The PDK used here is ASAP7 with modified .lib files: the timing, capacitance and power values were changed, while the .lef, .gds and wire RC files are unchanged. All results below are for the modified .lib, and differ from what the original PDK gives.

[src/rtl/xfmr_token_sequencer_if.sv]
// Token-sequencer bus: input token stream, transformer-block start/result strobes,
// and the result output stream.
interface xfmr_token_sequencer_if #(
    parameter int unsigned D       = 2,
    parameter int unsigned DW      = 8,
    parameter int unsigned SEQ_LEN = 2
);
    localparam int unsigned IDX_W = (SEQ_LEN > 1) ? $clog2(SEQ_LEN) : 1;

    logic                        in_valid;
    logic                        in_ready;
    logic signed [D-1:0][DW-1:0] in_vec;
    logic                        in_last;

    logic                        blk_start;
    logic signed [D-1:0][DW-1:0] blk_x;
    logic                        blk_out_valid;
    logic signed [D-1:0][DW-1:0] blk_y;

    logic                        out_valid;
    logic                        out_ready;
    logic signed [D-1:0][DW-1:0] out_vec;
    logic                        out_last;

    logic [IDX_W-1:0]            tok_idx;
    logic                        busy;
    logic                        err_tmo;

    // Sequencer side
    modport master (
        input  in_valid, in_vec, in_last, blk_out_valid, blk_y, out_ready,
        output in_ready, blk_start, blk_x, out_valid, out_vec, out_last,
               tok_idx, busy, err_tmo
    );

    // Environment side (token source, transformer block, result sink)
    modport slave (
        output in_valid, in_vec, in_last, blk_out_valid, blk_y, out_ready,
        input  in_ready, blk_start, blk_x, out_valid, out_vec, out_last,
               tok_idx, busy, err_tmo
    );
endinterface

[src/rtl/xfmr_token_sequencer.sv]
// Buffers token vectors, issues them one at a time to the transformer block and
// returns results in order. Optional S_WAIT watchdog: define XFMR_SEQ_WATCHDOG_EN.
module xfmr_token_sequencer #(
    parameter int unsigned D          = 2,
    parameter int unsigned DW         = 8,
    parameter int unsigned SEQ_LEN    = 2,
    parameter int unsigned FIFO_DEPTH = 4,
    parameter int unsigned TMO_W      = 8
) (
    input logic                      clk,
    input logic                      rst,
    xfmr_token_sequencer_if.master   bus
);
    localparam int unsigned VW    = D * DW;
    localparam int unsigned ENT_W = VW + 1;
    localparam int unsigned PTR_W = $clog2(FIFO_DEPTH);
    localparam int unsigned CNT_W = PTR_W + 1;
    localparam int unsigned IDX_W = (SEQ_LEN > 1) ? $clog2(SEQ_LEN) : 1;

    typedef logic signed [D-1:0][DW-1:0] vec_t;
    typedef enum logic [1:0] {S_IDLE, S_ISSUE, S_WAIT, S_HOLD} state_t;

    state_t           state_q, state_d;
    logic [CNT_W-1:0] wr_ptr_q, wr_ptr_d, rd_ptr_q, rd_ptr_d;
    logic             in_ready_q, in_ready_d;
    logic [ENT_W-1:0] mem_q [FIFO_DEPTH];
    logic [ENT_W-1:0] head_c;
    logic             push_c, pop_c, empty_c;

    vec_t             blk_x_q, blk_x_d;
    logic             last_q, last_d;
    logic             blk_start_q, blk_start_d;
    logic             out_valid_q, out_valid_d;
    vec_t             out_vec_q, out_vec_d;
    logic             out_last_q, out_last_d;
    logic [IDX_W-1:0] tok_idx_q, tok_idx_d;
    logic             busy_q, busy_d;
`ifdef XFMR_SEQ_WATCHDOG_EN
    logic [TMO_W-1:0] tmo_cnt_q, tmo_cnt_d;
    logic             err_tmo_q, err_tmo_d;
`else
    localparam int unsigned unused_tmo_w = TMO_W;
`endif

    assign empty_c = (wr_ptr_q == rd_ptr_q);
    assign head_c  = mem_q[rd_ptr_q[PTR_W-1:0]];

    // FIFO pointers; in_ready is registered so a pop only frees the slot next cycle
    always_comb begin
        push_c   = bus.in_valid && in_ready_q;
        wr_ptr_d = push_c ? wr_ptr_q + CNT_W'(1) : wr_ptr_q;
        rd_ptr_d = pop_c  ? rd_ptr_q + CNT_W'(1) : rd_ptr_q;
        in_ready_d = !((wr_ptr_d[PTR_W] != rd_ptr_d[PTR_W]) &&
                       (wr_ptr_d[PTR_W-1:0] == rd_ptr_d[PTR_W-1:0]));
    end

    always_ff @(posedge clk) begin
        if (push_c) mem_q[wr_ptr_q[PTR_W-1:0]] <= {bus.in_last, bus.in_vec};
    end

    // Issue FSM: one token in flight, result held until the sink accepts it
    always_comb begin
        state_d     = state_q;
        pop_c       = 1'b0;
        blk_x_d     = blk_x_q;
        last_d      = last_q;
        blk_start_d = 1'b0;
        out_valid_d = out_valid_q;
        out_vec_d   = out_vec_q;
        out_last_d  = out_last_q;
        tok_idx_d   = tok_idx_q;
`ifdef XFMR_SEQ_WATCHDOG_EN
        tmo_cnt_d   = tmo_cnt_q;
        err_tmo_d   = err_tmo_q;
`endif
        unique case (state_q)
            S_IDLE: begin
                if (!empty_c && !out_valid_q) begin
                    pop_c       = 1'b1;
                    blk_x_d     = head_c[VW-1:0];
                    last_d      = head_c[VW];
                    blk_start_d = 1'b1;
                    state_d     = S_ISSUE;
                end
            end
            S_ISSUE: begin
                state_d = S_WAIT;
`ifdef XFMR_SEQ_WATCHDOG_EN
                tmo_cnt_d = '0;
`endif
            end
            S_WAIT: begin
                if (bus.blk_out_valid) begin
                    out_vec_d   = bus.blk_y;
                    out_last_d  = last_q;
                    out_valid_d = 1'b1;
                    state_d     = S_HOLD;
                end
`ifdef XFMR_SEQ_WATCHDOG_EN
                else if (tmo_cnt_q == '1) begin
                    err_tmo_d   = 1'b1;
                    out_vec_d   = '0;
                    out_last_d  = last_q;
                    out_valid_d = 1'b1;
                    state_d     = S_HOLD;
                end else begin
                    tmo_cnt_d = tmo_cnt_q + TMO_W'(1);
                end
`endif
            end
            S_HOLD: begin
                if (out_valid_q && bus.out_ready) begin
                    out_valid_d = 1'b0;
                    if (out_last_q || (tok_idx_q == IDX_W'(SEQ_LEN - 1)))
                        tok_idx_d = '0;
                    else
                        tok_idx_d = tok_idx_q + IDX_W'(1);
                    state_d = S_IDLE;
                end
            end
            default: state_d = S_IDLE;
        endcase
        busy_d = (state_d != S_IDLE);
    end

    always_ff @(posedge clk or negedge rst) begin
        if (!rst) begin
            state_q     <= S_IDLE;
            wr_ptr_q    <= '0;
            rd_ptr_q    <= '0;
            in_ready_q  <= 1'b0;
            blk_x_q     <= '0;
            last_q      <= 1'b0;
            blk_start_q <= 1'b0;
            out_valid_q <= 1'b0;
            out_vec_q   <= '0;
            out_last_q  <= 1'b0;
            tok_idx_q   <= '0;
            busy_q      <= 1'b0;
`ifdef XFMR_SEQ_WATCHDOG_EN
            tmo_cnt_q   <= '0;
            err_tmo_q   <= 1'b0;
`endif
        end else begin
            state_q     <= state_d;
            wr_ptr_q    <= wr_ptr_d;
            rd_ptr_q    <= rd_ptr_d;
            in_ready_q  <= in_ready_d;
            blk_x_q     <= blk_x_d;
            last_q      <= last_d;
            blk_start_q <= blk_start_d;
            out_valid_q <= out_valid_d;
            out_vec_q   <= out_vec_d;
            out_last_q  <= out_last_d;
            tok_idx_q   <= tok_idx_d;
            busy_q      <= busy_d;
`ifdef XFMR_SEQ_WATCHDOG_EN
            tmo_cnt_q   <= tmo_cnt_d;
            err_tmo_q   <= err_tmo_d;
`endif
        end
    end

    assign bus.in_ready  = in_ready_q;
    assign bus.blk_start = blk_start_q;
    assign bus.blk_x     = blk_x_q;
    assign bus.out_valid = out_valid_q;
    assign bus.out_vec   = out_vec_q;
    assign bus.out_last  = out_last_q;
    assign bus.tok_idx   = tok_idx_q;
    assign bus.busy      = busy_q;
`ifdef XFMR_SEQ_WATCHDOG_EN
    assign bus.err_tmo   = err_tmo_q;
`else
    assign bus.err_tmo   = 1'b0;
`endif
endmodule

[src/flat_wrapper.sv]
// flat-port wrapper written by rule: the top's interface ports become plain ports
module xfmr_token_sequencer_flat 
#(
    parameter int unsigned D          = 2,
    parameter int unsigned DW         = 8,
    parameter int unsigned SEQ_LEN    = 2,
    parameter int unsigned FIFO_DEPTH = 4,
    parameter int unsigned TMO_W      = 8
)
  (clk, rst, bus_in_valid, bus_in_vec, bus_in_last, bus_blk_out_valid, bus_blk_y, bus_out_ready, bus_in_ready, bus_blk_start, bus_blk_x, bus_out_valid, bus_out_vec, bus_out_last, bus_tok_idx, bus_busy, bus_err_tmo);
  xfmr_token_sequencer_if #(.D(D), .DW(DW), .SEQ_LEN(SEQ_LEN)) bus_i ();
  input logic clk;
  input logic rst;
  input wire logic [$bits(bus_i.in_valid)-1:0] bus_in_valid;
  input wire logic [$bits(bus_i.in_vec)-1:0] bus_in_vec;
  input wire logic [$bits(bus_i.in_last)-1:0] bus_in_last;
  input wire logic [$bits(bus_i.blk_out_valid)-1:0] bus_blk_out_valid;
  input wire logic [$bits(bus_i.blk_y)-1:0] bus_blk_y;
  input wire logic [$bits(bus_i.out_ready)-1:0] bus_out_ready;
  output wire logic [$bits(bus_i.in_ready)-1:0] bus_in_ready;
  output wire logic [$bits(bus_i.blk_start)-1:0] bus_blk_start;
  output wire logic [$bits(bus_i.blk_x)-1:0] bus_blk_x;
  output wire logic [$bits(bus_i.out_valid)-1:0] bus_out_valid;
  output wire logic [$bits(bus_i.out_vec)-1:0] bus_out_vec;
  output wire logic [$bits(bus_i.out_last)-1:0] bus_out_last;
  output wire logic [$bits(bus_i.tok_idx)-1:0] bus_tok_idx;
  output wire logic [$bits(bus_i.busy)-1:0] bus_busy;
  output wire logic [$bits(bus_i.err_tmo)-1:0] bus_err_tmo;
  assign bus_i.in_valid = bus_in_valid;
  assign bus_i.in_vec = bus_in_vec;
  assign bus_i.in_last = bus_in_last;
  assign bus_i.blk_out_valid = bus_blk_out_valid;
  assign bus_i.blk_y = bus_blk_y;
  assign bus_i.out_ready = bus_out_ready;
  assign bus_in_ready = bus_i.in_ready;
  assign bus_blk_start = bus_i.blk_start;
  assign bus_blk_x = bus_i.blk_x;
  assign bus_out_valid = bus_i.out_valid;
  assign bus_out_vec = bus_i.out_vec;
  assign bus_out_last = bus_i.out_last;
  assign bus_tok_idx = bus_i.tok_idx;
  assign bus_busy = bus_i.busy;
  assign bus_err_tmo = bus_i.err_tmo;
  xfmr_token_sequencer #(.D(D), .DW(DW), .SEQ_LEN(SEQ_LEN), .FIFO_DEPTH(FIFO_DEPTH), .TMO_W(TMO_W)) u_core (.clk(clk), .rst(rst), .bus(bus_i));
endmodule
[config.mk]
export PLATFORM = asap7
export DESIGN_NAME = xfmr_token_sequencer_flat
export DESIGN_NICKNAME = d
export VERILOG_FILES = /design/src/rtl/xfmr_token_sequencer_if.sv /design/src/rtl/xfmr_token_sequencer.sv /design/src/flat_wrapper.sv
export SDC_FILE = /design/constraint.sdc
export NUM_CORES = 1
export LEC_CHECK = 0
export BUFFER_PORTS_ARGS = -buffer_cell BUFx2_ASAP7_75t_R
export CORE_MARGIN = 1.5
export CORE_UTILIZATION = 34
export CORNER = TC
export CTS_CLUSTER_SIZE = 25
export DETAILED_ROUTE_END_ITERATION = 8
export PLACE_DENSITY = 0.61
export SYNTH_ARGS = -nofsm -noshare
export SYNTH_HDL_FRONTEND = slang
export SYNTH_SLANG_ARGS = --single-unit
export TC_NLDM_LIB_FILES = /design/modified/asap7sc7p5t_AO_RVT_TT_nldm_211120.lib /design/modified/asap7sc7p5t_INVBUF_RVT_TT_nldm_220122.lib /design/modified/asap7sc7p5t_OA_RVT_TT_nldm_211120.lib /design/modified/asap7sc7p5t_SIMPLE_RVT_TT_nldm_211120.lib /design/modified/asap7sc7p5t_SEQ_RVT_TT_nldm_220123.lib
[constraint.sdc]
# times in ps, capacitances in fF
create_clock -name clk -period 170 [get_ports clk]
set_input_delay 42.5 -clock clk [delete_from_list [all_inputs] [get_ports clk]]
set_output_delay 42.5 -clock clk [all_outputs]
set_load 2 [all_outputs]
[asap7_excerpts/config.mk]
# Some lines of asap7/config.mk
# A value set with ?= is a default, which the design's own settings replace.
export DONT_USE_CELLS          = *x1p*_ASAP7* *xp*_ASAP7*
export DONT_USE_CELLS          += SDF* ICG*
export IO_PLACER_H             ?= M4
export IO_PLACER_V             ?= M5
export PLACE_DENSITY ?= 0.60
export MIN_ROUTING_LAYER       ?= M2
export MIN_CLK_ROUTING_LAYER   ?= M4
export MAX_ROUTING_LAYER       ?= M7
[asap7_excerpts/tech.lef]
# Some lines of asap7/lef/asap7_tech_1x_201209.lef
LAYER M1
  TYPE ROUTING ;
  DIRECTION VERTICAL ;
  PITCH 0.036 ;
  WIDTH 0.018 ;
END M1
LAYER M2
  TYPE ROUTING ;
  DIRECTION HORIZONTAL ;
  WIDTH 0.018 ;
  PITCH 0.045 0.036 ;
END M2
LAYER M3
  TYPE ROUTING ;
  DIRECTION VERTICAL ;
  PITCH 0.036 ;
  WIDTH 0.018 ;
END M3
LAYER M4
  TYPE ROUTING ;
  DIRECTION HORIZONTAL ;
  PITCH 0.048 ;
  WIDTH 0.024 ;
END M4
LAYER M5
  TYPE ROUTING ;
  DIRECTION VERTICAL ;
  PITCH 0.048 ;
  WIDTH 0.024 ;
END M5
LAYER M6
  TYPE ROUTING ;
  DIRECTION HORIZONTAL ;
  PITCH 0.064 ;
  WIDTH 0.032 ;
END M6
LAYER M7
  TYPE ROUTING ;
  DIRECTION VERTICAL ;
  PITCH 0.064 ;
  WIDTH 0.032 ;
  TYPE ROUTING ;
  DIRECTION VERTICAL ;
END M7
# Some lines of asap7/lef/asap7sc7p5t_28_R_1x_220121a.lef
SITE asap7sc7p5t
  CLASS CORE ;
  SIZE 0.054 BY 0.270 ;
END asap7sc7p5t
[asap7_excerpts/setRC.tcl]
# Some lines of asap7/setRC.tcl
# kohm/um and fF/um, for estimates until the routed wires are extracted.
set_layer_rc -layer M2 -resistance 4.62311E-02 -capacitance 1.84542E-01
set_layer_rc -layer M3 -resistance 3.63251E-02 -capacitance 1.53955E-01
set_layer_rc -layer M4 -resistance 2.03083E-02 -capacitance 1.89434E-01
set_layer_rc -layer M5 -resistance 1.93005E-02 -capacitance 1.71593E-01
set_layer_rc -layer M6 -resistance 1.18619E-02 -capacitance 1.76146E-01
set_layer_rc -layer M7 -resistance 1.25311E-02 -capacitance 1.47030E-01
set_wire_rc -signal -resistance 3.23151E-02 -capacitance 1.73323E-01
set_wire_rc -clock -resistance 5.13971E-02 -capacitance 1.44549E-01
[asap7_excerpts/modified/cells.lib]
/* Modified .lib (not the original ASAP7 values) */
/* Excerpt of the modified library that the flow read. Cells: for some kinds of gate, the type with
   the most instances after synthesis of run 1. Some cells of the worst setup path after synthesis
   of run 1 are included. Delay tables are given for some arcs of that path, cut to the rows and
   columns near its slews and loads. Where several tables fit an arc's edges, the slowest sets its
   delay; tables that set no delay on this path are left out. Further tables are examples, with
   their first few index points only. Units and nominal conditions, the same in each file, are given
   once. Other cells, attributes and tables are omitted. */
/* /design/modified/asap7sc7p5t_AO_RVT_TT_nldm_211120.lib (modified) */
library (asap7sc7p5t_AO_RVT_TT_nldm_211120) {
  delay_model : table_lookup;
  capacitive_load_unit (1,ff);
  leakage_power_unit : "1pW";
  time_unit : "1ps";
  voltage_unit : "1V";
  input_threshold_pct_fall : 50;
  input_threshold_pct_rise : 50;
  nom_voltage : 0.7;
  output_threshold_pct_fall : 50;
  output_threshold_pct_rise : 50;
  slew_lower_threshold_pct_fall : 10;
  slew_lower_threshold_pct_rise : 10;
  slew_upper_threshold_pct_fall : 90;
  slew_upper_threshold_pct_rise : 90;
  lu_table_template (delay_template_7x7_x1) {
    variable_1 : input_net_transition;
    variable_2 : total_output_net_capacitance;
  }
  cell (AO211x2_ASAP7_75t_R) {
    area : 0.23328;
    pin (Y) {
      direction : output;
      function : "(A1 * A2) + (B) + (C)";
      timing () {
        related_pin : "A2";
        timing_sense : positive_unate;
        timing_type : combinational;
        cell_rise (delay_template_7x7_x1) {
          index_1 ("5, 10, 20");
          index_2 ("1.44, 2.88, 5.76");
          values ( \
            "18.6889, 21.4343, 26.0736", \
            "19.4879, 22.2224, 26.8806", \
            "21.0545, 23.7878, 28.4357" \
          );
        }
      }
    }
    pin (A1) {
      direction : input;
      capacitance : 1.29365;
    }
    pin (A2) {
      direction : input;
      capacitance : 1.21892;
    }
    pin (B) {
      direction : input;
      capacitance : 1.17279;
    }
    pin (C) {
      direction : input;
      capacitance : 1.22961;
    }
  }
  cell (AO21x1_ASAP7_75t_R) {
    area : 0.08748;
    leakage_power () {
      value : 95.8531;
    }
    pin (Y) {
      direction : output;
      function : "(A1 * A2) + (B)";
    }
    pin (A1) {
      direction : input;
      capacitance : 0.795116;
    }
    pin (A2) {
      direction : input;
      capacitance : 0.815129;
    }
    pin (B) {
      direction : input;
      capacitance : 0.816154;
    }
  }
}
/* /design/modified/asap7sc7p5t_INVBUF_RVT_TT_nldm_220122.lib (modified) */
library (asap7sc7p5t_INVBUF_RVT_TT_nldm_211120) {
  lu_table_template (delay_template_7x7_x1) {
    variable_1 : input_net_transition;
    variable_2 : total_output_net_capacitance;
  }
  cell (BUFx2_ASAP7_75t_R) {
    area : 0.0729;
    leakage_power () {
      value : 230.56;
    }
    pin (Y) {
      direction : output;
      function : "A";
    }
    pin (A) {
      direction : input;
      capacitance : 0.710591;
    }
  }
  cell (BUFx6f_ASAP7_75t_R) {
    area : 0.1458;
    pin (Y) {
      direction : output;
      function : "A";
      timing () {
        related_pin : "A";
        timing_sense : positive_unate;
        timing_type : combinational;
        cell_fall (delay_template_7x7_x1) {
          index_1 ("5, 10, 20, 40");
          index_2 ("5.76, 11.52");
          values ( \
            "9.77632, 11.8066", \
            "10.7655, 12.7999", \
            "12.6786, 14.7132", \
            "15.9852, 18.0905" \
          );
        }
      }
    }
    pin (A) {
      direction : input;
      capacitance : 1.59982;
    }
  }
  cell (INVx1_ASAP7_75t_R) {
    area : 0.04374;
    leakage_power () {
      value : 63.4369;
    }
    pin (Y) {
      direction : output;
      function : "!A";
    }
    pin (A) {
      direction : input;
      capacitance : 0.669522;
    }
  }
  cell (INVx6_ASAP7_75t_R) {
    area : 0.11664;
    pin (Y) {
      direction : output;
      function : "!A";
      timing () {
        related_pin : "A";
        timing_sense : negative_unate;
        timing_type : combinational;
        cell_rise (delay_template_7x7_x1) {
          index_1 ("5, 10");
          index_2 ("5.76, 11.52");
          values ( \
            "5.52319, 8.35416", \
            "6.86538, 9.67262" \
          );
        }
      }
    }
    pin (A) {
      direction : input;
      capacitance : 3.76104;
    }
  }
}
/* /design/modified/asap7sc7p5t_OA_RVT_TT_nldm_211120.lib (modified) */
library (asap7sc7p5t_OA_RVT_TT_nldm_211120) {
  lu_table_template (delay_template_7x7_x1) {
    variable_1 : input_net_transition;
    variable_2 : total_output_net_capacitance;
  }
  power_lut_template (power_template_7x7_x1) {
    variable_1 : input_transition_time;
    variable_2 : total_output_net_capacitance;
  }
  cell (OA21x2_ASAP7_75t_R) {
    area : 0.10206;
    leakage_power () {
      value : 161.818;
    }
    pin (Y) {
      direction : output;
      function : "(A1 * B) + (A2 * B)";
      timing () {
        related_pin : "B";
        timing_sense : positive_unate;
        timing_type : combinational;
        when : "(A1 * !A2)";
        cell_rise (delay_template_7x7_x1) {
          index_1 ("5, 10");
          index_2 ("1.44, 2.88");
          values ( \
            "13.7295, 16.0464", \
            "14.4545, 16.7703" \
          );
        }
      }
      internal_power () {
        related_pin : "B";
        when : "(!A1 * A2)";
        rise_power (power_template_7x7_x1) {
          index_1 ("5, 10, 20");
          index_2 ("1.44, 2.88, 5.76");
          values ( \
            "0.164767, 0.172729, 0.180807", \
            "0.161254, 0.168976, 0.177261", \
            "0.157284, 0.16086, 0.169858" \
          );
        }
      }
    }
    pin (A1) {
      direction : input;
      capacitance : 0.610152;
    }
    pin (A2) {
      direction : input;
      capacitance : 0.64338;
    }
    pin (B) {
      direction : input;
      capacitance : 0.629919;
    }
  }
}
/* /design/modified/asap7sc7p5t_SIMPLE_RVT_TT_nldm_211120.lib (modified) */
library (asap7sc7p5t_SIMPLE_RVT_TT_nldm_211120) {
  lu_table_template (delay_template_7x7_x1) {
    variable_1 : input_net_transition;
    variable_2 : total_output_net_capacitance;
  }
  power_lut_template (power_template_7x7_x1) {
    variable_1 : input_transition_time;
    variable_2 : total_output_net_capacitance;
  }
  cell (AND3x1_ASAP7_75t_R) {
    area : 0.08748;
    leakage_power () {
      value : 137.034;
    }
    pin (Y) {
      direction : output;
      function : "(A * B * C)";
      timing () {
        related_pin : "A";
        timing_sense : positive_unate;
        timing_type : combinational;
        cell_rise (delay_template_7x7_x1) {
          index_1 ("5, 10, 20");
          index_2 ("0.72, 1.44");
          values ( \
            "19.7129, 23.117", \
            "20.8791, 24.3258", \
            "23.4586, 26.8062" \
          );
        }
      }
    }
    pin (A) {
      direction : input;
      capacitance : 0.84335;
    }
    pin (B) {
      direction : input;
      capacitance : 0.790811;
    }
    pin (C) {
      direction : input;
      capacitance : 0.789775;
    }
  }
  cell (NAND2x1_ASAP7_75t_R) {
    area : 0.08748;
    leakage_power () {
      value : 97.622;
    }
    pin (Y) {
      direction : output;
      function : "(!A) + (!B)";
      timing () {
        related_pin : "A";
        timing_sense : negative_unate;
        timing_type : combinational;
        cell_rise (delay_template_7x7_x1) {
          index_1 ("5, 10, 20");
          index_2 ("0.72, 1.44");
          values ( \
            "8.40545, 10.8065", \
            "9.79493, 12.2747", \
            "12.7581, 15.1911" \
          );
        }
      }
      internal_power () {
        related_pin : "B";
        rise_power (power_template_7x7_x1) {
          index_1 ("5, 10");
          index_2 ("0.72, 1.44, 2.88");
          values ( \
            "0.283087, 0.294348, 0.303468", \
            "0.27195, 0.280773, 0.290978" \
          );
        }
      }
    }
    pin (A) {
      direction : input;
      capacitance : 1.43577;
    }
    pin (B) {
      direction : input;
      capacitance : 1.43598;
    }
  }
  cell (NOR2x1_ASAP7_75t_R) {
    area : 0.08748;
    leakage_power () {
      value : 92.731;
    }
    pin (Y) {
      direction : output;
      function : "(!A * !B)";
    }
    pin (A) {
      direction : input;
      capacitance : 1.36185;
    }
    pin (B) {
      direction : input;
      capacitance : 1.38336;
    }
  }
  cell (NOR3x1_ASAP7_75t_R) {
    area : 0.16038;
    pin (Y) {
      direction : output;
      function : "(!A * !B * !C)";
      timing () {
        related_pin : "C";
        timing_sense : negative_unate;
        timing_type : combinational;
        cell_fall (delay_template_7x7_x1) {
          index_1 ("10, 20");
          index_2 ("0.72, 1.44");
          values ( \
            "7.37902, 8.80451", \
            "9.2741, 10.713" \
          );
        }
      }
    }
    pin (A) {
      direction : input;
      capacitance : 1.78954;
    }
    pin (B) {
      direction : input;
      capacitance : 1.73837;
    }
    pin (C) {
      direction : input;
      capacitance : 1.67987;
    }
  }
  cell (OR2x2_ASAP7_75t_R) {
    area : 0.08748;
    pin (Y) {
      direction : output;
      function : "(A) + (B)";
      timing () {
        related_pin : "A";
        timing_sense : positive_unate;
        timing_type : combinational;
        cell_fall (delay_template_7x7_x1) {
          index_1 ("10, 20");
          index_2 ("1.44, 2.88");
          values ( \
            "19.7332, 22.472", \
            "21.8155, 24.556" \
          );
        }
      }
    }
    pin (A) {
      direction : input;
      capacitance : 0.623262;
    }
    pin (B) {
      direction : input;
      capacitance : 0.64054;
    }
  }
  cell (OR3x1_ASAP7_75t_R) {
    area : 0.08748;
    leakage_power () {
      value : 122.495;
    }
    pin (Y) {
      direction : output;
      function : "(A) + (B) + (C)";
    }
    pin (A) {
      direction : input;
      capacitance : 0.727556;
    }
    pin (B) {
      direction : input;
      capacitance : 0.680266;
    }
    pin (C) {
      direction : input;
      capacitance : 0.680618;
    }
  }
  cell (TIEHIx1_ASAP7_75t_R) {
    area : 0.04374;
    leakage_power () {
      value : 0.806686;
    }
    pin (H) {
      direction : output;
      function : "1";
    }
  }
  cell (XNOR2x2_ASAP7_75t_R) {
    area : 0.16038;
    leakage_power () {
      value : 279.114;
    }
    pin (Y) {
      direction : output;
      function : "(A * B) + (!A * !B)";
    }
    pin (A) {
      direction : input;
      capacitance : 1.44926;
    }
    pin (B) {
      direction : input;
      capacitance : 1.40112;
    }
  }
  cell (XOR2x2_ASAP7_75t_R) {
    area : 0.16038;
    pin (Y) {
      direction : output;
      function : "(A * !B) + (!A * B)";
      timing () {
        related_pin : "B";
        timing_sense : negative_unate;
        timing_type : combinational;
        when : "A";
        cell_rise (delay_template_7x7_x1) {
          index_1 ("5, 10, 20");
          index_2 ("2.88, 5.76, 11.52");
          values ( \
            "19.2521, 22.7052, 28.9993", \
            "20.1747, 23.6144, 29.9149", \
            "22.0106, 25.4605, 31.7481" \
          );
        }
      }
    }
    pin (A) {
      direction : input;
      capacitance : 1.37205;
    }
    pin (B) {
      direction : input;
      capacitance : 1.44833;
    }
  }
}
/* /design/modified/asap7sc7p5t_SEQ_RVT_TT_nldm_220123.lib (modified) */
library (asap7sc7p5t_SEQ_RVT_TT_nldm_220123) {
  lu_table_template (delay_template_7x7) {
    variable_1 : input_net_transition;
    variable_2 : total_output_net_capacitance;
  }
  power_lut_template (passive_power_template_7x1) {
    variable_1 : input_transition_time;
  }
  cell (DFFASRHQNx1_ASAP7_75t_R) {
    area : 0.37908;
    pin (QN) {
      direction : output;
      function : "IQN";
      timing () {
        related_pin : "CLK";
        timing_sense : non_unate;
        timing_type : rising_edge;
        cell_fall (delay_template_7x7) {
          index_1 ("5, 10");
          index_2 ("1.44, 2.88");
          values ( \
            "45.9251, 53.1007", \
            "47.2877, 54.4669" \
          );
        }
      }
    }
    pin (CLK) {
      direction : input;
      capacitance : 0.462899;
    }
    pin (D) {
      direction : input;
      capacitance : 0.561679;
    }
    pin (RESETN) {
      direction : input;
      capacitance : 0.73979;
    }
    pin (SETN) {
      direction : input;
      capacitance : 1.07945;
    }
    ff (IQN,IQNN) {
      clear : "!SETN";
      clocked_on : "CLK";
      next_state : "!D";
      preset : "!RESETN";
    }
  }
  cell (DFFHQNx1_ASAP7_75t_R) {
    area : 0.2916;
    leakage_power () {
      value : 367.579;
    }
    pin (QN) {
      direction : output;
      function : "IQN";
    }
    pin (CLK) {
      direction : input;
      capacitance : 0.474736;
      internal_power () {
        when : "(!D * !QN)";
        fall_power (passive_power_template_7x1) {
          index_1 ("5, 10, 20");
          values ( \
            "0.700081, 0.695894, 0.688697" \
          );
        }
      }
    }
    pin (D) {
      direction : input;
      capacitance : 0.558822;
    }
    ff (IQN,IQNN) {
      clocked_on : "CLK";
      next_state : "!D";
    }
  }
}
Results with the modified .lib:
Use of the excerpt's cells after synthesis of run 1
{ "synth_cell_usage": {"columns": ["cell", "count", "total_area_um2"], "rows": [
  ["INVx1", 79, 3.455],
  ["DFFHQNx1", 68, 19.829],
  ["NAND2x1", 68, 5.949],
  ["OA21x2", 58, 5.919],
  ["AO21x1", 53, 4.636],
  ["NOR2x1", 53, 4.636],
  ["DFFASRHQNx1", 47, 17.817],
  ["BUFx2", 33, 2.406],
  ["OR3x1", 17, 1.487],
  ["XNOR2x2", 5, 0.802],
  ["XOR2x2", 5, 0.802],
  ["AND3x1", 5, 0.437],
  ["OR2x2", 4, 0.350],
  ["BUFx6f", 3, 0.437],
  ["NOR3x1", 2, 0.321],
  ["AO211x2", 1, 0.233],
  ["INVx6", 1, 0.117],
  ["TIEHIx1", 1, 0.044],
  ["other types (12)", 52, 5.963],
  ["all cells", 555, 75.641]
]} }

Worst setup path after synthesis of run 1, arc by arc
Ideal clock, no wire load.
{ "synth_launch": {"path_kind": "reg-to-reg", "launch_clk_at_ps": 0.0} }
{ "synth_arcs": {"columns": ["cell", "arc", "edges", "input_transition_ps", "output_load_fF", "arc_delay_ps"], "rows": [
  ["DFFASRHQNx1", "CLK -> QN", "rise -> fall", 0.0, 1.60, 45.4],
  ["BUFx6f", "A -> Y", "fall -> fall", 22.8, 6.45, 13.4],
  ["XOR2x2", "B -> Y", "fall -> rise", 6.6, 5.13, 22.3],
  ["NOR3x1", "C -> Y", "rise -> fall", 15.0, 1.16, 9.2],
  ["OR2x2", "A -> Y", "fall -> fall", 10.4, 1.60, 20.1],
  ["BUFx6f", "A -> Y", "fall -> fall", 9.4, 9.55, 12.0],
  ["INVx6", "A -> Y", "fall -> rise", 8.4, 6.26, 6.7],
  ["OA21x2", "B -> Y", "rise -> rise", 8.5, 0.96, 13.5],
  ["OA31x2", "A2 -> Y", "rise -> rise", 6.5, 1.21, 16.2],
  ["AO211x2", "A2 -> Y", "rise -> rise", 7.9, 0.56, 17.5]
]} }
{ "synth_capture": {"arrival_time_ps": 176.1, "required_time_ps": 155.4, "slack_ps": -20.7} }

Results with the modified .lib:
==> results.sh, run 1 <==
export IMPL_run_status="finished with violations"
export IMPL_failed_checks="negative setup slack"
export IMPL_finalWorstSetupSlack_ps=-10.7
export IMPL_ys_seq_elements=115
export IMPL_layout_min_cycle_time_ps=181
export IMPL_groute_layer_m4_usage_pct=2.39
export IMPL_die_height_microns=17.9
export IMPL_post_synth_instance_area_sq_um=75.6
export IMPL_worstPathRequired_ps=202
export IMPL_cell_with_the_biggest_individual_delay_on_the_critical_path="DFFASRHQNx1_ASAP7_75t_R"
export IMPL_hold_depth=2
export IMPL_grt_start_max_net_pins=48
export IMPL_floorplan_die_width_microns=17.9
export IMPL_dp_hpwl_microns=1060
export IMPL_cp_cell_sequence="XOR2x2 > BUFx3 > OR4x1 > OA211x2 > XNOR2x2 > AO211x2"
export IMPL_routed_wl_microns=1510
export IMPL_vias=5144
export IMPL_fp_row_count=54
export IMPL_grt_usage_pct=5.84
export IMPL_m2_use_gr_pct=13.3
export IMPL_worstSetupEndpointType="register"
export IMPL_m2_routed_wirelength_after_detailed_routing_microns=623
export IMPL_hold_end="u_core.bus.out_vec[5]$_DFFE_PN0P_"
export IMPL_total_power_consumption_w=0.00636
export IMPL_worstReg2RegStart="u_core.rd_ptr_q[1]$_DFF_PN0_"
export IMPL_grtUsagem3_pct=11.4
export IMPL_postSynth_topFlopCell="DFFHQNx1_ASAP7_75t_R"
export IMPL_ctsHtreeMaxLevel=4
export IMPL_yosys_cell_types_count=30
export IMPL_core_area_sq_um=217
export IMPL_postCtsHoldBufs=0
export IMPL_hold_path_startpoint="bus_blk_y[5]"
export IMPL_final_antenna_net_count=0
export IMPL_num_io_pins=77
export IMPL_ys_async_sr_fraction_pct=40.9
export IMPL_final_min_period_over_clock_period_pct=106
export IMPL_timing_critical_path_fanout_max=2
export IMPL_p_leak_nw=115
export IMPL_gr_total_overflow=0
export IMPL_gp_congestion=0.512
export IMPL_max_slew_margin_rel_pct=72.7
export IMPL_criticalPathCategory="reg -> reg"
export IMPL_tritoncts_num_buffers=17
export IMPL_clock_root_buffer="BUFx4_ASAP7_75t_R"
export IMPL_m3_layer_wire_length_in_the_routed_design_microns=731
export IMPL_utilization_pct=45.2
export IMPL_synthesis_instances=555
export IMPL_peakVddDrop_mv=17.3
export IMPL_avg_synthesized_cell_area_sq_um=0.136
export IMPL_initial_utilization_pct=34.9
export IMPL_grt_pass1_wl_microns=2420
export IMPL_synth_largest_area_cell="DFFHQNx1_ASAP7_75t_R"
export IMPL_drt_drc_violations_left=0
export IMPL_tritoncts="done"
export IMPL_yosysWarningCount=1
export IMPL_logic_depth_of_the_worst_register_to_register_path=6
export IMPL_grt_most_used_layer="M2"
export IMPL_critical_path_startpoint_type="register"
export IMPL_dp_cells=792
export IMPL_r2r_setup_slack_ps=-11
export IMPL_timing_max_cap_violations=0
export IMPL_area_delta_synth_final_pct=29.4
export IMPL_nNetsFinal=764
export IMPL_first_global_vias=4915
export IMPL_critical_path_max_stage_delay_ps=51
export IMPL_timing_clock_skew_ps=3.82
export IMPL_cts_clk_slew_worst_paths_ps=8
export IMPL_fin_worst_hold_slack_ps=7.07
export IMPL_yosysTopAreaCellShare_pct=26.2
export IMPL_insertion_delay_ps=48
export IMPL_detail_route_first_pass_iterations=4
export IMPL_drtIter0Drc=132
export IMPL_io_buffers=75
export IMPL_final_cells=847
export IMPL_grt_setup_unrepaired="true"
export IMPL_fmaxAchievable_ghz=5.53
export IMPL_final_hold_violation_count=0
export IMPL_power_per_cell_area_mw_per_mm2=65000
export IMPL_wl_m4_microns=127
export IMPL_yosysSeqAreaShare_pct=49.8
export IMPL_drv_slew=0
export IMPL_drive_above_1_share_pct=42.1
export IMPL_timing_rr_end="u_core.bus.in_ready$_DFF_PN0_"
export IMPL_floorplan_die_area_sq_um=321
export IMPL_leading_cell_type_by_number_of_instances_after_synthesis="INVx1_ASAP7_75t_R"
export IMPL_cell_types_with_the_largest_area_share_after_synthesis="DFFHQNx1_ASAP7_75t_R, DFFASRHQNx1_ASAP7_75t_R, NAND2x1_ASAP7_75t_R"
export IMPL_setup_violations_final=53
export IMPL_routed_wire_length_per_instance_microns=1.79
export IMPL_critPathArrivalTime_ps=212
export IMPL_least_margin_pin_slew_ps=87.4
export IMPL_vias_per_cell=6.07
export IMPL_synthTopCellsByCount="INVx1_ASAP7_75t_R, DFFHQNx1_ASAP7_75t_R, NAND2x1_ASAP7_75t_R, OA21x2_ASAP7_75t_R"
export IMPL_worstHoldPathType="in -> reg"
export IMPL_cts_max_path_buffers=2
export IMPL_clock_sinks=115
export IMPL_antenna_cells_inserted=0
[layout make-up]
class	count	area, sq um
timing repair buffer	145	13.8
clock buffer	22	4.39
inverter	80	3.66
clock inverter	10	0.919
sequential	115	37.6
tie	48	2.10
tap	108	3.15
multi-input combinational	319	32.3
fill	1071	119
[cell families (layout without fill, tap and decap cells)]
| family | after synthesis | in the layout | synth area share (%) |
|---|---|---|---|
| DFF | 115 | 115 | 49.8 |
| AOI/OAI and AO/OA | 150 | 150 | 20.3 |
| xor gates and xnor gates | 10 | 10 | 2.12 |
| and+or+nand+nor | 159 | 159 | 18.9 |
| buffers and inverters | 119 | 257 | 8.87 |
| other | 2 | 48 | 0.116 |
[worst max-delay path: cells and delay by family, from the launching register on]
family          cells  cell delay, ps
buf+inv             1              10
compound gates      2              39
xor+xnor            2              36
simple gates        1              29
flops               1              51
[registers in the layout, indices dropped and copies added (netlist names), 2 cells and up]
name and cells:
u_core.mem_q 68, u_core.state_q 2, u_core.bus.blk_x 16, u_core.bus.out_vec 16, u_core.wr_ptr_q 3, u_core.rd_ptr_q 3
[how the worst max path moves through the flow]
stage                                  from                             to  slack (ps)  cells after the start
2_1_floorplan  u_core.rd_ptr_q[0]$_DFF_PN0_  u_core.bus.in_ready$_DFF_PN0_         -20                      8
3_3_place_gp   u_core.wr_ptr_q[0]$_DFF_PN0_  u_core.bus.in_ready$_DFF_PN0_          -9                      8
3_5_place_dp   u_core.wr_ptr_q[0]$_DFF_PN0_  u_core.bus.in_ready$_DFF_PN0_         -11                      8
4_1_cts        u_core.wr_ptr_q[0]$_DFF_PN0_  u_core.mem_q[3][14]$_DFFE_PP_         -10                      8
5_1_grt        u_core.wr_ptr_q[0]$_DFF_PN0_  u_core.bus.in_ready$_DFF_PN0_         -14                      8
6_report       u_core.rd_ptr_q[1]$_DFF_PN0_  u_core.bus.in_ready$_DFF_PN0_         -11                      6
[power breakdown]
group | switching [W] | internal, W
Sequential | 0.000344 | 0.00181
Combinational | 0.00113 | 0.00176
Clock | 0.000403 | 0.000918
Total | 0.00188 | 0.00449
[metrics by stage]
stage               setup slack, ps  TNS, ps  instance area [sq um]
floorplan                     -19.9     -259                   77.8
global placement              -8.84    -70.9                   88.0
detailed placement            -10.8     -124                   88.0
CTS                           -10.1     -199                   96.1
global route                  -13.9     -535                   97.9
finish                        -10.7     -237                   97.9
[timing repair]
action	4_1_cts	5_1_grt
pin swaps	10	7
gates resized for setup	41	19
setup buffers	13	7
setup endpoints to repair	50	77
cloned	2	1
[layout by cell type (no fill, tap or decap), types with 4 or more instances in the layout]
master / count
OA21x2_ASAP7_75t_R: 58
XNOR2x2_ASAP7_75t_R: 5
OR4x1_ASAP7_75t_R: 5
OR3x1_ASAP7_75t_R: 17
BUFx6f_ASAP7_75t_R: 19
BUFx10_ASAP7_75t_R: 17
BUFx12f_ASAP7_75t_R: 4
DFFASRHQNx1_ASAP7_75t_R: 47
NAND2x1_ASAP7_75t_R: 56
NAND2x2_ASAP7_75t_R: 12
TIEHIx1_ASAP7_75t_R: 47
BUFx4f_ASAP7_75t_R: 5
INVx2_ASAP7_75t_R: 4
NOR2x1_ASAP7_75t_R: 51
DFFHQNx1_ASAP7_75t_R: 68
OA211x2_ASAP7_75t_R: 34
AO21x1_ASAP7_75t_R: 53
INVx4_ASAP7_75t_R: 5
INVx1_ASAP7_75t_R: 74
BUFx3_ASAP7_75t_R: 43
XOR2x2_ASAP7_75t_R: 5
BUFx2_ASAP7_75t_R: 72
[layer usage]
metal | share of wire (%) | vias to the layer above
M3 | 48 | 216
M5 | 1.9 | 0
M4 | 8.4 | 33
M1 | - | 2071
M6 | 0 | 0
M7 | 0 | -
M2 | 41 | 2824
Power figures use the tool's default switching activity.
==> run 2: changes to the inputs <==
CELL_PAD_IN_SITES_DETAIL_PLACEMENT = 0   (was unset)
CELL_PAD_IN_SITES_GLOBAL_PLACEMENT = 1   (was unset)
PLACE_DENSITY = 0.72   (was 0.61)
Results with the modified .lib:
==> run 2 against run 1 <==
The run ends with negative hold slack, negative setup slack unresolved; final cell count shrank 0.12%; critical path type unchanged; utilization up 0.78 points; register-to-register slack worse by 5 ps; setup slack got worse by 5.2 ps; sequential power about the same; highest routed layer unchanged; non-clock buffer count fell by 1; final area increased by 1.7%; largest cell class unchanged; first-iteration DRC count decreased by 27%; clock skew is 1.6 ps higher.
==> results.sh, run 2 (synthesis results as in run 1) <==
export IMPL_io_buffers=75
export IMPL_p_leak_nw=121
export IMPL_m3_layer_wire_length_in_the_routed_design_microns=775
export IMPL_final_antenna_net_count=0
export IMPL_clock_sinks=115
export IMPL_drv_slew=0
export IMPL_postCtsHoldBufs=0
export IMPL_gp_congestion=0.510
export IMPL_grt_pass1_wl_microns=2470
export IMPL_fp_row_count=54
export IMPL_worstSetupEndpointType="register"
export IMPL_nNetsFinal=763
export IMPL_pre_cts_ws_ps=-7.85
export IMPL_cts_clk_slew_worst_paths_ps=8
export IMPL_critPathArrivalTime_ps=226
export IMPL_setup_violations_final=60
export IMPL_worstHoldPathType="in -> async"
export IMPL_worstPathRequired_ps=210
export IMPL_peakVddDrop_mv=19.8
export IMPL_ctsHtreeMaxLevel=4
export IMPL_fin_worst_hold_slack_ps=-0.636
export IMPL_gr_total_overflow=0
export IMPL_fmaxAchievable_ghz=5.38
export IMPL_floorplan_die_area_sq_um=321
export IMPL_max_slew_margin_rel_pct=81.4
export IMPL_layout_min_cycle_time_ps=186
export IMPL_area_delta_synth_final_pct=31.7
export IMPL_drtIter0Drc=96
export IMPL_timing_clock_skew_ps=5.45
export IMPL_worstReg2RegStart="u_core.wr_ptr_q[0]$_DFF_PN0_"
export IMPL_placement_cell_area_sq_um=87.8
export IMPL_floorplan_die_width_microns=17.9
export IMPL_clock_root_buffer="BUFx4_ASAP7_75t_R"
export IMPL_num_io_pins=77
export IMPL_critical_path_startpoint_type="register"
export IMPL_final_min_period_over_clock_period_pct=109
export IMPL_layout_commonest_cell="INVx1_ASAP7_75t_R"
export IMPL_routed_wl_microns=1630
export IMPL_vias=5250
export IMPL_routed_wire_length_per_instance_microns=1.92
export IMPL_fillCellCount=1043
export IMPL_m2_routed_wirelength_after_detailed_routing_microns=669
export IMPL_fin_setup_tns_ps=-457
export IMPL_antenna_cells_inserted=0
export IMPL_grt_usage_pct=6.03
export IMPL_cts_max_path_buffers=2
export IMPL_timing_critical_path_fanout_max=8
export IMPL_wl_m4_microns=142
export IMPL_timing_max_cap_violations=0
export IMPL_tritoncts_num_buffers=17
export IMPL_least_margin_pin_slew_ps=59.4
export IMPL_timing_rr_end="u_core.mem_q[1][10]$_DFFE_PP_"
export IMPL_dp_hpwl_microns=1070
export IMPL_detail_route_first_pass_iterations=4
export IMPL_die_height_microns=17.9
export IMPL_r2r_setup_slack_ps=-16
export IMPL_grt_setup_unrepaired="true"
export IMPL_run_status="finished with violations"
export IMPL_criticalPathCategory="reg -> reg"
export IMPL_vias_per_cell=6.21
export IMPL_insertion_delay_ps=49
export IMPL_logic_depth_of_the_worst_register_to_register_path=9
export IMPL_tritoncts="done"
export IMPL_design_area_sq_um=99.6
export IMPL_core_area_sq_um=217
export IMPL_finalWorstSetupSlack_ps=-15.9
export IMPL_highest_count_cells_in_the_layout_ignoring_fill_and_taps="INVx1_ASAP7_75t_R, BUFx2_ASAP7_75t_R, DFFHQNx1_ASAP7_75t_R"
export IMPL_initial_utilization_pct=34.9
export IMPL_power_per_cell_area_mw_per_mm2=64800
export IMPL_first_global_vias=4792
export IMPL_grt_start_max_net_pins=48
export IMPL_final_hold_violation_count=2
export IMPL_largest_register_ff_count=68
export IMPL_drt_drc_violations_left=0
export IMPL_drive_above_1_share_pct=44.3
export IMPL_failed_checks="negative hold slack, negative setup slack"
[run 2: changes by cell type in the layout (fill, tap and decap cells not counted), moves of 2 or more]
cell	change
BUFx12f_ASAP7_75t_R	+5
BUFx3_ASAP7_75t_R	-8
INVx6_ASAP7_75t_R	-2
BUFx2_ASAP7_75t_R	+2
NOR2x2_ASAP7_75t_R	+17
BUFx6f_ASAP7_75t_R	+3
NOR2x1_ASAP7_75t_R	-17
BUFx5_ASAP7_75t_R	-2
AND3x2_ASAP7_75t_R	-2
[run 2: final cells by class]
cell class	instances	area (sq um)	area share, %
Multi-Input combinational cell	319	33.4	33.5
Clock inverter	9	0.714	0.717
Sequential cell	115	37.6	37.8
Clock buffer	23	4.30	4.32
Tap cell	108	3.15	3.16
Inverter	80	3.69	3.70
Tie cell	48	2.10	2.11
Timing Repair Buffer	144	14.6	14.7
[run 2: worst max-delay path by stage]
stage	from	endpoint	slack [ps]	cells after the start
global route	u_core.wr_ptr_q[0]$_DFF_PN0_	u_core.mem_q[1][10]$_DFFE_PP_	-19	9
finish	u_core.wr_ptr_q[0]$_DFF_PN0_	u_core.mem_q[1][10]$_DFFE_PP_	-16	9
detailed placement	u_core.wr_ptr_q[0]$_DFF_PN0_	u_core.bus.in_ready$_DFF_PN0_	-8	7
CTS	u_core.wr_ptr_q[0]$_DFF_PN0_	u_core.bus.in_ready$_DFF_PN0_	-10	7
floorplan	u_core.rd_ptr_q[0]$_DFF_PN0_	u_core.bus.in_ready$_DFF_PN0_	-20	8
global placement	u_core.wr_ptr_q[0]$_DFF_PN0_	u_core.bus.in_ready$_DFF_PN0_	-6	7
[run 2: what timing repair did]
action / CTS / global route
cloned: 5 / 3
gates resized for setup: 50 / 47
pin swaps: 3 / 12
endpoints found under the setup margin: 54 / 92
setup buffers: 6 / 14
[run 2: report_power, final]
part | internal [W] | leakage, nW | switching [W]
Clock | 0.000879 | 11.6 | 0.000385
Combinational | 0.00183 | 70.9 | 0.00116
Sequential | 0.00181 | 38.2 | 0.000380
[run 2: metal layers]
metal	share of wire, %	GRT usage, %	vias to the layer above
M1	-	-	2070
M5	2.5	1.59	0
M2	41	13.9	2897
M4	8.7	2.38	39
M3	48	11.6	244
M6	0	0	0
M7	0	0	-
[run 2: critical path, stage by stage (launching register included)]
cell and delay [ps]:
DFFASRHQNx1_ASAP7_75t_R 52, BUFx3_ASAP7_75t_R 15, INVx2_ASAP7_75t_R 6, AND3x1_ASAP7_75t_R 26, BUFx3_ASAP7_75t_R 13, AND2x4_ASAP7_75t_R 18, BUFx6f_ASAP7_75t_R 11, BUFx12f_ASAP7_75t_R 9
NOR2x2_ASAP7_75t_R 6, AO21x1_ASAP7_75t_R 15
[run 2: stage by stage]
step	total power, W	util (%)	instances
3_5_place_dp	0.00472	40.5	788
2_1_floorplan	0.00415	-	601
3_3_place_gp	0.00470	40.5	788
6_report	0.00645	46.0	846
4_1_cts	0.00626	44.5	831
5_1_grt	0.00662	46.0	846
